**config.mk**
```make
export PLATFORM = asap7
export DESIGN_NAME = unidad_mul_div_secuencial_flat
export DESIGN_NICKNAME = d
export VERILOG_FILES = /design/src/rtl/unidad_mul_div_secuencial_pkg.sv /design/src/rtl/unidad_mul_div_secuencial_if.sv /design/src/rtl/unidad_mul_div_secuencial_paso.sv /design/src/rtl/unidad_mul_div_secuencial.sv /design/src/flat_wrapper.sv
export SDC_FILE = /design/constraint.sdc
export NUM_CORES = 1
export LEC_CHECK = 0
export BUFFER_PORTS_ARGS = -buffer_cell BUFx2_ASAP7_75t_R
export CAP_MARGIN = 5
export CORE_ASPECT_RATIO = 1.75
export CORE_UTILIZATION = 29
export CORNER = BC
export CTS_CLUSTER_SIZE = 10
export DETAILED_ROUTE_END_ITERATION = 8
export GPL_TIMING_DRIVEN = 1
export PLACE_DENSITY = 0.48
export SLEW_MARGIN = 30
export SYNTH_ARGS = -nofsm -noshare
export SYNTH_HDL_FRONTEND = slang
export SYNTH_SLANG_ARGS = --single-unit
```
**constraint.sdc**
```tcl
# times in ps, capacitances in fF
create_clock -name Reloj -period 315 [get_ports Reloj]
set_input_delay 31.5 -clock Reloj [delete_from_list [all_inputs] [get_ports Reloj]]
set_output_delay 31.5 -clock Reloj [all_outputs]
set_load 5 [all_outputs]
```
**src/rtl/unidad_mul_div_secuencial_pkg.sv**
```systemverilog
// Shared definitions for the sequential multiply/divide unit and the 8x16 register bank.
// Operation encodings, FSM states and default widths.
package unidad_mul_div_secuencial_pkg;

    localparam int ANCHO_DEF     = 16;
    localparam int DIR_ANCHO_DEF = 3;

    typedef enum logic [1:0] {
        OP_MUL_BAJO = 2'b00,
        OP_MUL_ALTO = 2'b01,
        OP_DIV_COC  = 2'b10,
        OP_DIV_RES  = 2'b11
    } op_e;

    typedef enum logic [1:0] {
        REPOSO   = 2'b00,
        CALCULO  = 2'b01,
        ESCRIBIR = 2'b10
    } estado_e;

endpackage

```
**src/rtl/unidad_mul_div_secuencial_if.sv**
```systemverilog
// Request/write-back bundle between the register bank, its issuer and the mul/div unit.
// slave is the unit side, master is the issuing side.
interface unidad_mul_div_secuencial_if
    import unidad_mul_div_secuencial_pkg::*;
#(
    parameter int ANCHO     = ANCHO_DEF,
    parameter int DIR_ANCHO = DIR_ANCHO_DEF
);
    logic                 Iniciar;
    logic [1:0]           Operacion;
    logic [ANCHO-1:0]     OperandoA;
    logic [ANCHO-1:0]     OperandoB;
    logic [DIR_ANCHO-1:0] DireccionDestino;
    logic                 Ocupado;
    logic [ANCHO-1:0]     Resultado;
    logic                 HabilitarEscritura;
    logic [DIR_ANCHO-1:0] DireccionEscritura;
    logic                 DivisionCero;

    modport master (
        output Iniciar, Operacion, OperandoA, OperandoB, DireccionDestino,
        input  Ocupado, Resultado, HabilitarEscritura, DireccionEscritura, DivisionCero
    );

    modport slave (
        input  Iniciar, Operacion, OperandoA, OperandoB, DireccionDestino,
        output Ocupado, Resultado, HabilitarEscritura, DireccionEscritura, DivisionCero
    );
endinterface

```
**src/rtl/unidad_mul_div_secuencial_paso.sv**
```systemverilog
// paso_mul_div: one combinational iteration (shift-add multiply or restoring divide step).
// The divide path exists only when UNIDAD_DIVISION_EN is defined.
module paso_mul_div
    import unidad_mul_div_secuencial_pkg::*;
#(
    parameter int ANCHO = ANCHO_DEF
) (
`ifdef UNIDAD_DIVISION_EN
    input  logic               es_div,
`endif
    input  logic [ANCHO-1:0]   operando,
    input  logic [2*ANCHO-1:0] acc_actual,
    output logic [2*ANCHO-1:0] acc_siguiente
);
    logic [ANCHO:0]     suma;
    logic [2*ANCHO:0]   mul_ext;
    logic [2*ANCHO-1:0] mul_sig;

    // Carry out of the upper-half add lands in the MSB after the right shift.
    always_comb begin
        suma    = {1'b0, acc_actual[2*ANCHO-1:ANCHO]} + {1'b0, operando};
        mul_ext = acc_actual[0] ? {suma, acc_actual[ANCHO-1:0]} : {1'b0, acc_actual};
        mul_sig = mul_ext[2*ANCHO:1];
    end

`ifdef UNIDAD_DIVISION_EN
    logic [2*ANCHO:0]   desp;
    logic [ANCHO+1:0]   resta;
    logic [2*ANCHO-1:0] div_sig;

    // Two guard bits keep the borrow unambiguous even with a zero divisor.
    always_comb begin
        desp  = {acc_actual, 1'b0};
        resta = {1'b0, desp[2*ANCHO:ANCHO]} - {2'b00, operando};
        if (!resta[ANCHO+1]) begin
            div_sig = {resta[ANCHO-1:0], desp[ANCHO-1:1], 1'b1};
        end else begin
            div_sig = desp[2*ANCHO-1:0];
        end
        acc_siguiente = es_div ? div_sig : mul_sig;
    end
`else
    assign acc_siguiente = mul_sig;
`endif

endmodule

```
**src/rtl/unidad_mul_div_secuencial.sv**
```systemverilog
// Multi-cycle unsigned MUL/DIVU execute unit feeding the register bank write port.
// Divider enabled by UNIDAD_DIVISION_EN; otherwise DIVU ops write 0 with identical timing.
module unidad_mul_div_secuencial
    import unidad_mul_div_secuencial_pkg::*;
#(
    parameter int ANCHO     = ANCHO_DEF,
    parameter int DIR_ANCHO = DIR_ANCHO_DEF
) (
    input  logic                          Reloj,
    input  logic                          Reiniciar,
    unidad_mul_div_secuencial_if.slave    bus
);
    localparam int CNT_W = $clog2(ANCHO);
    localparam logic [CNT_W-1:0] CNT_MAX = CNT_W'(ANCHO - 1);

    estado_e              estado_q, estado_d;
    logic [CNT_W-1:0]     contador_q, contador_d;
    logic [2*ANCHO-1:0]   acc_q, acc_d, acc_sig;
    logic [ANCHO-1:0]     operando_q, operando_d;
    op_e                  op_q, op_d;
    logic [DIR_ANCHO-1:0] dir_q, dir_d;
    logic [ANCHO-1:0]     resultado_q, resultado_d;
    logic                 div_cero_q, div_cero_d;

    paso_mul_div #(.ANCHO(ANCHO)) u_paso (
`ifdef UNIDAD_DIVISION_EN
        .es_div        (op_q[1]),
`endif
        .operando      (operando_q),
        .acc_actual    (acc_q),
        .acc_siguiente (acc_sig)
    );

    // NOTE: every _d gets its hold value first so no path through the case infers a latch.
    always_comb begin
        estado_d    = estado_q;
        contador_d  = contador_q;
        acc_d       = acc_q;
        operando_d  = operando_q;
        op_d        = op_q;
        dir_d       = dir_q;
        resultado_d = resultado_q;
        div_cero_d  = div_cero_q;

        case (estado_q)
            REPOSO: begin
                if (bus.Iniciar) begin
                    op_d       = op_e'(bus.Operacion);
                    dir_d      = bus.DireccionDestino;
                    div_cero_d = 1'b0;
                    contador_d = CNT_MAX;
                    estado_d   = CALCULO;
                    // Divide keeps the divisor and seeds the quotient half with the dividend.
                    if (bus.Operacion[1]) begin
                        operando_d = bus.OperandoB;
                        acc_d      = {{ANCHO{1'b0}}, bus.OperandoA};
                    end else begin
                        operando_d = bus.OperandoA;
                        acc_d      = {{ANCHO{1'b0}}, bus.OperandoB};
                    end
                end
            end
            CALCULO: begin
                acc_d = acc_sig;
                if (contador_q == '0) begin
                    estado_d = ESCRIBIR;
                    case (op_q)
                        OP_MUL_BAJO: resultado_d = acc_sig[ANCHO-1:0];
                        OP_MUL_ALTO: resultado_d = acc_sig[2*ANCHO-1:ANCHO];
`ifdef UNIDAD_DIVISION_EN
                        OP_DIV_COC:  resultado_d = acc_sig[ANCHO-1:0];
                        OP_DIV_RES:  resultado_d = acc_sig[2*ANCHO-1:ANCHO];
`endif
                        default:     resultado_d = '0;
                    endcase
`ifdef UNIDAD_DIVISION_EN
                    div_cero_d = op_q[1] && (operando_q == '0);
`endif
                end else begin
                    contador_d = contador_q - 1'b1;
                end
            end
            ESCRIBIR: estado_d = REPOSO;
            default:  estado_d = REPOSO;
        endcase
    end

    // NOTE: state registers use non-blocking assignments so all flops update from pre-edge values.
    always_ff @(posedge Reloj or posedge Reiniciar) begin
        if (Reiniciar) begin
            estado_q    <= REPOSO;
            contador_q  <= '0;
            acc_q       <= '0;
            operando_q  <= '0;
            op_q        <= OP_MUL_BAJO;
            dir_q       <= '0;
            resultado_q <= '0;
            div_cero_q  <= 1'b0;
        end else begin
            estado_q    <= estado_d;
            contador_q  <= contador_d;
            acc_q       <= acc_d;
            operando_q  <= operando_d;
            op_q        <= op_d;
            dir_q       <= dir_d;
            resultado_q <= resultado_d;
            div_cero_q  <= div_cero_d;
        end
    end

    assign bus.Ocupado            = (estado_q != REPOSO);
    assign bus.HabilitarEscritura = (estado_q == ESCRIBIR);
    assign bus.Resultado          = resultado_q;
    assign bus.DireccionEscritura = dir_q;
    assign bus.DivisionCero       = div_cero_q;

endmodule
```
**src/flat_wrapper.sv**
```systemverilog
// flat-port wrapper written by rule: the top's interface ports become plain ports
module unidad_mul_div_secuencial_flat import unidad_mul_div_secuencial_pkg::*;
#(
    parameter int ANCHO     = ANCHO_DEF,
    parameter int DIR_ANCHO = DIR_ANCHO_DEF
)
  (Reloj, Reiniciar, bus_Iniciar, bus_Operacion, bus_OperandoA, bus_OperandoB, bus_DireccionDestino, bus_Ocupado, bus_Resultado, bus_HabilitarEscritura, bus_DireccionEscritura, bus_DivisionCero);
  unidad_mul_div_secuencial_if #(.ANCHO(ANCHO), .DIR_ANCHO(DIR_ANCHO)) bus_i ();
  input  logic Reloj;
  input  logic Reiniciar;
  input wire logic [$bits(bus_i.Iniciar)-1:0] bus_Iniciar;
  input wire logic [$bits(bus_i.Operacion)-1:0] bus_Operacion;
  input wire logic [$bits(bus_i.OperandoA)-1:0] bus_OperandoA;
  input wire logic [$bits(bus_i.OperandoB)-1:0] bus_OperandoB;
  input wire logic [$bits(bus_i.DireccionDestino)-1:0] bus_DireccionDestino;
  output wire logic [$bits(bus_i.Ocupado)-1:0] bus_Ocupado;
  output wire logic [$bits(bus_i.Resultado)-1:0] bus_Resultado;
  output wire logic [$bits(bus_i.HabilitarEscritura)-1:0] bus_HabilitarEscritura;
  output wire logic [$bits(bus_i.DireccionEscritura)-1:0] bus_DireccionEscritura;
  output wire logic [$bits(bus_i.DivisionCero)-1:0] bus_DivisionCero;
  assign bus_i.Iniciar = bus_Iniciar;
  assign bus_i.Operacion = bus_Operacion;
  assign bus_i.OperandoA = bus_OperandoA;
  assign bus_i.OperandoB = bus_OperandoB;
  assign bus_i.DireccionDestino = bus_DireccionDestino;
  assign bus_Ocupado = bus_i.Ocupado;
  assign bus_Resultado = bus_i.Resultado;
  assign bus_HabilitarEscritura = bus_i.HabilitarEscritura;
  assign bus_DireccionEscritura = bus_i.DireccionEscritura;
  assign bus_DivisionCero = bus_i.DivisionCero;
  unidad_mul_div_secuencial #(.ANCHO(ANCHO), .DIR_ANCHO(DIR_ANCHO)) u_core (.Reloj(Reloj), .Reiniciar(Reiniciar), .bus(bus_i));
endmodule
```
Word-level counts from Yosys, hierarchy flattened. Cells that the tools add are included.

Register bits: 75. Output and inout port bits: 22. Word-level logic and storage cells: 37.

Multiplexer cells: 12. Reductions and logical operators: 10. Eq/ne operators: 6. $add $sub $neg: 2.

Operator list (number): $pmux W32 S2 (1); $mux W33 (1); $mux W16 (2); $mux W32 (1); $pmux W16 S2 (1); $add A16 B16 Y17 (1); $mux W4 (2); $pmux W4 S2 (1); $reduce_and A2 Y1 (4); $eq A2 B1 Y1 const B (2); $logic_not A2 Y1 (2); $logic_not A4 Y1 (1); $mux W2 (2); $ne A2 B2 Y1 const B (2); $pmux W2 S2 (1); $reduce_bool A2 Y1 (2); $sub A4 B1 Y4 const B (1); $reduce_and A3 Y1 (1); $eq A2 B2 Y1 const B (1); $ne A2 B1 Y1 const B (1).

Logic depth before layout (Yosys ltp). Gate-level depths: netlist of run 1.

Depth after elaboration: 3. Depth in mapped cells: 10. Gate-level depth less buffers: 10.

Cells and area by module. From an unflattened synthesis of run 1, not the netlist that was laid out.

Cell total of the unflattened synthesis: 636. Area, all modules: 79.213 µm².

Modules (own cells, without submodules): unidad_mul_div_secuencial (cells an instance 453, times used 1, sequential area each 28.431 µm², area an instance 58.757 µm²); paso_mul_div (cells an instance 183, times used 1, sequential area each 0.000 µm², area an instance 20.456 µm²).

Worst setup path after synthesis of run 1. OpenSTA, ideal clock, no wires.

Kind: register -> register. Start point: register u_core.acc_q[17]. End point: register u_core.resultado_q[13] (netlist: u_core.bus.Resultado[13]). Cell stages (with the launch flop): 11. Arrival: 257.6 ps. Slack: 41.9 ps. Buffers on the path: 0. Required time: 299.5 ps. Path through: DFFASRHQNx1 -> INVx1 -> FAx1 -> MAJx2 -> OA221x2 -> OR4x1 -> AND2x2 -> OA21x2 -> XOR2x2 -> OR3x1 -> AOI22x1.

Word-level cells in the longest chain between the ends: 3.

Ends and longest elaborated chain: start, declared (line unidad_mul_div_secuencial.sv:18) `logic [2*ANCHO-1:0] acc_q, acc_d, acc_sig;`; start signal, assigned (line unidad_mul_div_secuencial.sv:93) `acc_q <= '0;`; start signal, assigned (line unidad_mul_div_secuencial.sv:102) `acc_q <= acc_d;`; $add A16 B16 Y17 (line unidad_mul_div_secuencial_paso.sv:21) `suma = {1'b0, acc_actual[2*ANCHO-1:ANCHO]} + {1'b0, operando};`; $mux W33 (line unidad_mul_div_secuencial_paso.sv:22) `mul_ext = acc_actual[0] ? {suma, acc_actual[ANCHO-1:0]} : {1'b0, acc_actual};`; $pmux W16 S2 (line unidad_mul_div_secuencial.sv:67) `case (op_q)`; end signal, assigned (line unidad_mul_div_secuencial.sv:106) `resultado_q <= resultado_d;`; end, declared (line unidad_mul_div_secuencial.sv:22) `logic [ANCHO-1:0] resultado_q, resultado_d;`.

Every way passes these cells. A chain may end at the register's enable or synchronous reset.

Worst setup path after layout of run 1. Same ends and word-level chain as after synthesis.

==> results of run 1 <==
[where the power goes]
part | total, mW | leakage, nW | switching, mW | internal, mW
Combinational | 1.73 | 36.4 | 0.840 | 0.887
Clock | 0.292 | 1.75 | 0.134 | 0.158
Sequential | 0.847 | 8.62 | 0.258 | 0.589
[flip-flops by register name, summed over array words and instances, names as in the netlist]
name and count:
u_core.acc_q 32, u_core.bus.Resultado 16, u_core.operando_q 16, u_core.contador_q 4, u_core.bus.DireccionEscritura 3, u_core.estado_q 2
u_core.op_q 2
[through the flow]
stage | total power, mW | setup WS (ps) | cells | instance area [um^2]
global route | 2.98 | 16.1 | 863 | 91.1
floorplan | 2.38 | 41.9 | 657 | 82.1
detailed placement | 2.59 | 27.8 | 848 | 88.9
finish | 2.87 | 23.0 | 863 | 91.1
CTS | 2.88 | 25.0 | 863 | 91.1
global placement | 2.58 | 30.9 | 848 | 88.9
[critical path, stage by stage, from the launching register on]
cell,delay [ps]
DFFASRHQNx1,52
INVx1,18
FAx1,25
MAJx2,28
OA221x2,29
OR4x1,34
AND2x2,20
OA21x2,17
XOR2x2,19
OR3x1,22
AOI22x1,11
[path summary, 6_finish.rpt]
path	endpoint	slack [ps]
min in group asynchronous	u_core.operando_q[11]	20
hold reg to reg	u_core.bus.Resultado[13]	39
setup / recovery	u_core.bus.Resultado[13]	23
max in group asynchronous	u_core.acc_q[28]	233
hold / removal	u_core.bus.DireccionEscritura[2]	3
setup reg to reg	u_core.bus.Resultado[13]	23
[per-layer routing]
layer | global-route usage | wire (um) | vias to the layer above
M7 | 0 | 0 | -
M6 | 0 | 0 | 0
M5 | 0.0219 | 59 | 0
M4 | 0.0206 | 95 | 39
M3 | 0.165 | 1110 | 188
M2 | 0.135 | 695 | 3291
M1 | - | - | 2149
[layout make-up]
class	count	share of cell area
clock inverters	2	0.00160
multi-input cells	396	0.483
flip-flops and latches	75	0.312
tie cells	76	0.0365
clock buffers	13	0.0216
well taps	160	0.0512
repair buffers	73	0.0605
inverters	68	0.0331
[kinds of logic after synthesis]
group / share of synthesized area
other: 0.00111
adder cells (fa/ha/maj): 0.0192
XOR/XNOR: 0.0697
flip-flops: 0.360
AO/OA/AOI/OAI: 0.308
buffers and inverters: 0.0811
AND/OR/NAND/NOR: 0.160
[Yosys cell counts]
cell type / number
DFFASRHQNx1: 75
AOI21x1: 28
INVx1: 66
XNOR2x2: 17
AO22x1: 14
AO221x1: 1
OR2x2: 22
AOI211x1: 1
AO31x2: 1
XOR2x2: 14
OA222x2: 1
OR5x2: 1
TIELOx1: 1
AO21x1: 49
BUFx4f: 2
OR3x1: 17
MAJx2: 10
BUFx4: 1
OA22x2: 3
OA21x2: 30
OAI21x1: 18
BUFx6f: 3
AOI22x1: 5
TIEHIx1: 1
BUFx2: 36
AND5x1: 1
OAI22x1: 30
OA211x2: 28
AND2x2: 27
NOR3x1: 1
NAND2x1: 47
OR4x1: 4
NOR2x1: 7
XNOR2x1: 2
XOR2x1: 1
AND4x2: 2
FAx1: 1
OR3x2: 1
AND4x1: 3
AND3x1: 8
OA221x2: 1
INVx2: 2
==> out/qor.yml, run 1 <==
status: "finished, final reports clean"
powerDensity_nw_per_um2: 31500
htreeDepth: 3
finClkSkew_ps: 2.44
fin_hold_ws_ps: 3.47
die_h_um: 23.8
hpwlAfterDp_um: 1540
port_buffers: 60
hold_viol_final: 0
clk_pin_slew_ps: 12
grt_pass1_wl_um: 2990
synth.distinct_cells: 42
grt_overflow: 0
rows: 80
multiInputGateArea_um2: 44.0
p_leak_nw: 46.7
cp-end-kind: "flip-flop"
regToRegStartpoint: "u_core.acc_q[17]"
cts_hold_buf: 0
core_um2: 268
fin_nets: 740
hold_depth: 2
root_buffer: "BUFx8"
grtUsageTotal: 0.0710
first_global_vias: 5428
required_ps: 342
synth_area_um2: 78.9
relSlewSlack: 0.529
maxCapViolCount: 0
ios: 62
wl_per_cell_um: 2.27
ant_nets: 0
drc: 0
postCtsSetupBuffers: 0
setup_violations: 0
dr.pass1.iters: 3
final_core_util: 0.339
synth.ff_latch_count: 75
final_max_slew_viol_count: 0
initial_utilization: 0.294
numCtsBuffers: 9
drt-vias-per-instance: 6.57
antenna_cells: 0
tns_ps: 0
fin_crit_sh: 0.927
drt-total-wl_um: 1960
clk_latency_ps: 42
worst-endpoint-arrival_ps: 319
tritoncts: "done"
period_needed_ps: 292
critPathLaunch: "u_core.acc_q[17]"
rsz0062_at_grt: "false"
ir_worst_vdd_uv: 4660
fillers: 1356
die_w_um: 14.5
seq_area_um2: 28.4
gp_congestion: 0.535
worstHoldStart: "bus_DireccionDestino[2]"
critical_path.max_fanout: 5
drive_above_1_share: 0.354
synth_top_cell_area_share: 0.360
hold_class: "input port to flip-flop"
synthCells: 583
final_cell_mix: "DFFASRHQNx1 (75), TIEHIx1 (75), INVx1 (65), BUFx2 (63), AO21x1 (49)"
vias: 5667
grt_max_degree: 37
cts_sinks: 75
path_class: "flip-flop to flip-flop"
ys_seq_area_frac: 0.360
worstRegToRegCells: 10
die_area_um2: 345
drtIter0Drc: 90
cts_resized: 0
cts.path.max_buffers: 2
synth_area_per_cell_um2: 0.135
clock.fmax_ghz: 3.43
cp-start-kind: "flip-flop"
yosysWarnings: 1
synth_area_leader_cell: "DFFASRHQNx1"
synthTopCellsByArea: "DFFASRHQNx1 (36%), OAI22x1 (5.5%), AO21x1 (5.4%)"
worstMarginPinSlew_ps: 151
syn2layout_area_growth_pct: 15.4
(Power assumes the default switching activity.)
==> run 2, diff against run 1 <==
PLACE_DENSITY = not set   (was 0.48)
==> run 2 against run 1 <==
Compared with the run above:
- first-iteration DRC count fell by 3.3%
- via count barely moved
- total power rose by 0.61%
- critical path depth did not move
- clock skew rose by 0.18 ps
==> out/qor.yml, run 2 (synthesis gave the netlist of run 1 again) <==
status: "finished, final reports clean"
wl_per_cell_um: 2.25  # -0.70%
ios: 62  # unchanged
cts_hold_buf: 0  # unchanged
first_global_vias: 5234  # -3.6%
crit_slowest_cell: "DFFASRHQNx1"
worstMarginPinSlew_ps: 120  # -31.2 ps
vias: 5670  # +0.053%
use_m3: 0.169  # +0.00428
core_um2: 268  # unchanged
clock.fmax_ghz: 3.47  # +1.3%
critPathLaunch: "u_core.acc_q[17]"
drt-vias-per-instance: 6.58  # +0.17%
fillers: 1311  # -3.3%
tritoncts: "done"
syn2layout_area_growth_pct: 15.5
use_m2: 0.132  # -0.00299
rsz0062_at_grt: "false"
drive_above_1_share: 0.353  # -0.000920
cp-end-kind: "flip-flop"
cts_sinks: 75  # unchanged
fin_crit_sh: 0.915  # -0.0119
setup_violations: 0  # unchanged
cp_cell_sequence: "INVx1, FAx1, MAJx2, OA221x2, OR4x1, AND2x2, OA21x2, XOR2x2, OR3x1, AOI22x1"
path_class: "flip-flop to flip-flop"
grtUsageTotal: 0.0705  # -0.000506
numCtsBuffers: 9  # unchanged
grt_busiest_layer: "M3"
required_ps: 343  # about the same
die_w_um: 14.5  # unchanged
grt_pass1_wl_um: 2960  # -1.1%
hold_viol_final: 0  # unchanged
drtIter0Drc: 87  # -3.3%
hold_class: "input port to flip-flop"
die_area_um2: 345  # unchanged
cts_resized: 0  # unchanged
final_area_um2: 91.2  # +0.11%
dr.pass1.iters: 3  # unchanged
gp_congestion: 0.575  # +7.5%
clk_pin_slew_ps: 13  # about the same
maxCapViolCount: 0  # unchanged
drt-total-wl_um: 1940  # -0.82%
ir_worst_vdd_uv: 5760  # +24%
htreeDepth: 3  # unchanged
grt_max_degree: 56  # +51%
die_h_um: 23.8  # unchanged
ant_nets: 0  # unchanged
final_max_slew_viol_count: 0  # unchanged
cts.path.max_buffers: 2  # unchanged
relSlewSlack: 0.626  # +0.0975
postCtsSetupBuffers: 0  # unchanged
critical_path.max_fanout: 5  # unchanged
port_buffers: 60  # unchanged
final_core_util: 0.340  # +0.000381
rows: 80  # unchanged
postPlaceCellArea_um2: 88.9  # about the same
clk_latency_ps: 43  # about the same
grt_overflow: 0  # unchanged
tns_ps: 0  # unchanged
cp-start-kind: "flip-flop"
hpwlAfterDp_um: 1500  # -2.7%
largest_reg_flops: 32  # unchanged
drc: 0  # unchanged
regMostFlops: "u_core.acc_q"
worst-endpoint-arrival_ps: 316  # -3 ps
antenna_cells: 0  # unchanged
period_needed_ps: 288  # -3.74 ps
finClkSkew_ps: 2.63  # +0.183 ps
powerDensity_nw_per_um2: 31600  # +0.49%
root_buffer: "BUFx8"
fin_nets: 738  # -0.27%
initial_utilization: 0.294  # unchanged
crit_path_max_incr_delay_ps: 52  # about the same
crit_family: "simple AND/OR/NAND/NOR gates"
crit_buf_inv: 1  # unchanged
final_cell_mix: "DFFASRHQNx1 (75), TIEHIx1 (75), INVx1 (65), BUFx2 (61), AO21x1 (49)"
worstHoldStart: "bus_DireccionDestino[1]"
regToRegStartpoint: "u_core.acc_q[17]"
p_leak_nw: 46.9  # +0.39%
m4_usage: 0.0206  # unchanged
[run 2: cell types whose count changed in the layout (fill, tap and decap cells not counted)]
| cell | previous run | this run |
|---|---|---|
| INVx4 | 0 | 2 |
| INVx5 | 0 | 2 |
| BUFx2 | 63 | 61 |
| BUFx6f | 0 | 2 |
| BUFx3 | 13 | 9 |
| INVx3 | 2 | 1 |
[run 2: worst paths after layout]
check / end / cells after the start / slack (ps)
max: u_core.bus.Resultado[13] / 10 / 27
min: u_core.bus.DireccionEscritura[1] / 2 / 2
max reg2reg: u_core.bus.Resultado[13] / 10 / 27
min reg2reg: u_core.bus.Resultado[10] / 1 / 39
max in group asynchronous: u_core.operando_q[3] / 3 / 232
min in group asynchronous: u_core.bus.Resultado[15] / 2 / 2
[run 2: area by class of cell]
class	count	area, um^2	area share
clock inverters	5	0.452	0.00496
flip-flops and latches	75	28.4	0.312
tie cells	76	3.32	0.0365
multi-input cells	396	44.0	0.483
well taps	160	4.67	0.0512
repair buffers	71	5.45	0.0598
inverters	68	3.02	0.0331
clock buffers	11	1.82	0.0200
[run 2: layer usage]
| metal | vias to the layer above | wire length [um] |
|---|---|---|
| M5 | 0 | 37 |
| M3 | 240 | 1120 |
| M2 | 3256 | 658 |
| M6 | 0 | 0 |
| M7 | - | 0 |
| M4 | 30 | 124 |
| M1 | 2144 | - |
[run 2: through the flow]
stage / setup slack (ps) / cells / hold WS, ps / total power, mW
after global placement: 31.4 / 846 / 40.1 / 2.58
after floorplan: 41.9 / 657 / 36.4 / 2.38
after detailed placement: 29.9 / 846 / 39.4 / 2.59
final: 26.8 / 862 / 2.09 / 2.88
after CTS: 26.9 / 862 / 0.535 / 2.89
after global routing: 20.0 / 862 / 0.0722 / 2.98
[run 2: report_power, final]
group / switching (mW) / internal, mW / leakage, nW
Sequential: 0.263 / 0.589 / 8.62
Combinational: 0.840 / 0.885 / 36.4
Clock: 0.150 / 0.158 / 1.91
==> run 3, diff against run 2 <==
CORE_ASPECT_RATIO = 0.5   (was 1.75)
SYNTH_HIERARCHICAL = 1   (was not set)
SYNTH_MINIMUM_KEEP_SIZE = 0   (was not set)
==> run 3 against run 2 <==
Compared with the run above:
- die area increased by 0.76%
- clock power up 9.4%
- largest power group unchanged
- synthesized cell count rose by 9.1%
- total power rose by 7.3%
- sequential share of layout area up 0.81 points
- sequential power is 17% lower
- maximum frequency fell by 4.5%
- wire length down 15%
- worst setup slack got worse by 14 ps
==> out/qor.yml, run 3 <==
status: "finished, final reports clean"
p_leak_nw: 47.7  # +1.6%
switching_share: 0.409  # -0.0252
die_h_um: 13.7  # -43%
port_buffers: 60  # unchanged
yosysWarnings: 34  # +33
maxCapViolCount: 0  # unchanged
final_cell_mix: "INVx1 (140), DFFASRHQNx1 (75), TIEHIx1 (75), BUFx2 (60), NAND2x1 (48)"
postCtsSetupBuffers: 0  # unchanged
wl_per_cell_um: 1.99  # -12%
grt_overflow: 0  # unchanged
ios: 62  # unchanged
gp_congestion: 0.577  # +0.33%
hold_class: "input port to flip-flop"
layout_commonest_cell: "INVx1"
powerDensity_nw_per_um2: 34800  # +10%
syn2layout_area_growth_pct: 12.1
grtUsageTotal: 0.0589  # -0.0116
numCtsBuffers: 9  # unchanged
drt-vias-per-instance: 6.94  # +5.6%
cts_sinks: 75  # unchanged
hpwlAfterDp_um: 1290  # -14%
htreeDepth: 3  # unchanged
relSlewSlack: 0.508  # -0.118
drt-total-wl_um: 1650  # -15%
cts_hold_buf: 0  # unchanged
synth_top_cell_area_share: 0.359  # -0.00139
ys_async_sr_fraction: 1.00  # unchanged
synth_area_per_cell_um2: 0.125  # -8.0%
drtIter0Drc: 178  # +100%
synth_area_um2: 79.2  # +0.39%
final_max_slew_viol_count: 0  # unchanged
vias: 5756  # +1.5%
cts_resized: 0  # unchanged
yosys.cell_count.top_type: "INVx1"
rows: 42  # -48%
setup_violations: 0  # unchanged
clock.fmax_ghz: 3.31  # -4.5%
grt_max_degree: 45  # -20%
cp-start-kind: "flip-flop"
seqPwrFrac: 0.228  # -0.067
required_ps: 342  # about the same
tritoncts: "done"
die_w_um: 25.4  # +75%
first_global_vias: 5412  # +3.4%
grt_pass1_wl_um: 2640  # -11%
period_needed_ps: 302  # +13.7 ps
synthCells: 636  # +9.1%
path_class: "flip-flop to flip-flop"
synthTopCellsByCount: "INVx1 (141), DFFASRHQNx1 (75), NAND2x1 (48)"
antenna_cells: 0  # unchanged
switching_power_mw: 1.27  # +1.1%
cts.path.max_buffers: 2  # unchanged
clockPowerShare: 0.108  # about the same
clk_pin_slew_ps: 13  # about the same
intPower_mw: 1.83  # +12%
root_buffer: "BUFx8"
synth.distinct_cells: 38  # -9.5%
rsz0062_at_grt: "false"
core_um2: 265  # -1.4%
worstMarginPinSlew_ps: 157  # +37.8 ps
die_area_um2: 347  # +0.76%
final_core_util: 0.336  # -0.00397
worst-endpoint-arrival_ps: 329  # +13 ps
fillers: 1272  # -3.0%
synth_ff_type: "DFFASRHQNx1"
cp-end-kind: "flip-flop"
initial_utilization: 0.299  # +0.00531
synth.ff_latch_count: 75  # unchanged
fin_nets: 781  # +5.8%
clk_latency_ps: 42  # about the same
ys_seq_area_frac: 0.359  # -0.00139
drive_above_1_share: 0.322  # -0.0311
dr.pass1.iters: 4  # +1
synthTopCellsByArea: "DFFASRHQNx1 (36%), INVx1 (7.8%), OA211x2 (5.4%)"
critical_path.max_fanout: 4  # -1
finClkSkew_ps: 2.78  # +0.157 ps
regMostFlops: "u_core/acc_q"
tns_ps: 0  # unchanged
drc: 0  # unchanged
fin_crit_sh: 0.958  # +0.0435
hold_viol_final: 0  # unchanged
largest_reg_flops: 32  # unchanged
ant_nets: 0  # unchanged
synth_area_leader_cell: "DFFASRHQNx1"
ir_worst_vdd_uv: 8920  # +55%
power.share.combinational: 0.663  # +0.065
-- run 3: per-stage QoR --
step,setup slack [ps],hold WS [ps],power (mW),cells,instance area [um^2]
global placement,17.6,39.1,2.75,813,86.3
floorplan,28.3,38.0,2.59,710,82.4
detailed placement,16.0,39.4,2.76,813,86.3
global route,5.30,15.2,3.21,829,88.8
CTS,13.8,15.5,3.10,829,88.8
finish,13.1,16.6,3.09,829,88.8
-- run 3: worst max-delay path, cell delays in order (launching register included) --
cell         delay (ps)
DFFASRHQNx1          45
INVx1                15
AND2x2               21
FAx1                 21
INVx1                11
MAJx2                22
OA211x2              28
OA21x2               22
OR3x1                23
NAND3x1              15
XNOR2x1              18
AO21x1               16
AND3x1               18
AO21x1               12
-- run 3: worst paths after layout --
path,startpoint,end,slack (ps),cells past startpoint
hold reg to reg,u_core/operando_q[2],u_core/operando_q[2],39,1
setup reg to reg,u_core/operando_q[0],u_core/bus.Resultado[13],13,13
min in group asynchronous,Reiniciar,u_core/contador_q[0],18,2
max in group asynchronous,Reiniciar,u_core/acc_q[11],222,3
hold / removal,bus_OperandoA[5],u_core/operando_q[5],17,4
setup / recovery,u_core/operando_q[0],u_core/bus.Resultado[13],13,13
-- run 3: layout make-up --
type,count,area (um^2),area share
clock buffers,12,2.22,0.0249
flip-flops and latches,75,28.4,0.320
multi-input cells,368,40.6,0.457
clock inverters,4,0.365,0.00410
inverters,142,6.28,0.0707
tie cells,76,3.32,0.0374
well taps,84,2.45,0.0276
repair buffers,68,5.19,0.0584
-- run 3: power by group through the flow --
stage	sequential (mW)	combinational (mW)	clock [mW]
global placement	0.714	2.04	0
detailed placement	0.715	2.05	0
finish	0.706	2.05	0.336
CTS	0.707	2.05	0.339
global route	0.716	2.14	0.352
floorplan	0.692	1.90	0
-- run 3: routing by layer --
metal  GRT usage  up-vias  part of all wire  wire, um
M1             -     2197                 -         -
M2         0.126     3202              0.38       619
M3         0.121      281              0.50       821
M4        0.0191       76             0.084       138
M5        0.0210        0             0.041        68
M6             0        0                 0         0
M7             0        -                 0         0
-- run 3: cells by family after synthesis --
kind of cell | after synthesis | synth area share
compound gates | 177 | 0.253
xor+xnor | 35 | 0.0718
fa+ha+maj | 13 | 0.0225
buf+inv | 191 | 0.128
flops | 75 | 0.359
other cells | 2 | 0.00110
simple gates | 143 | 0.165
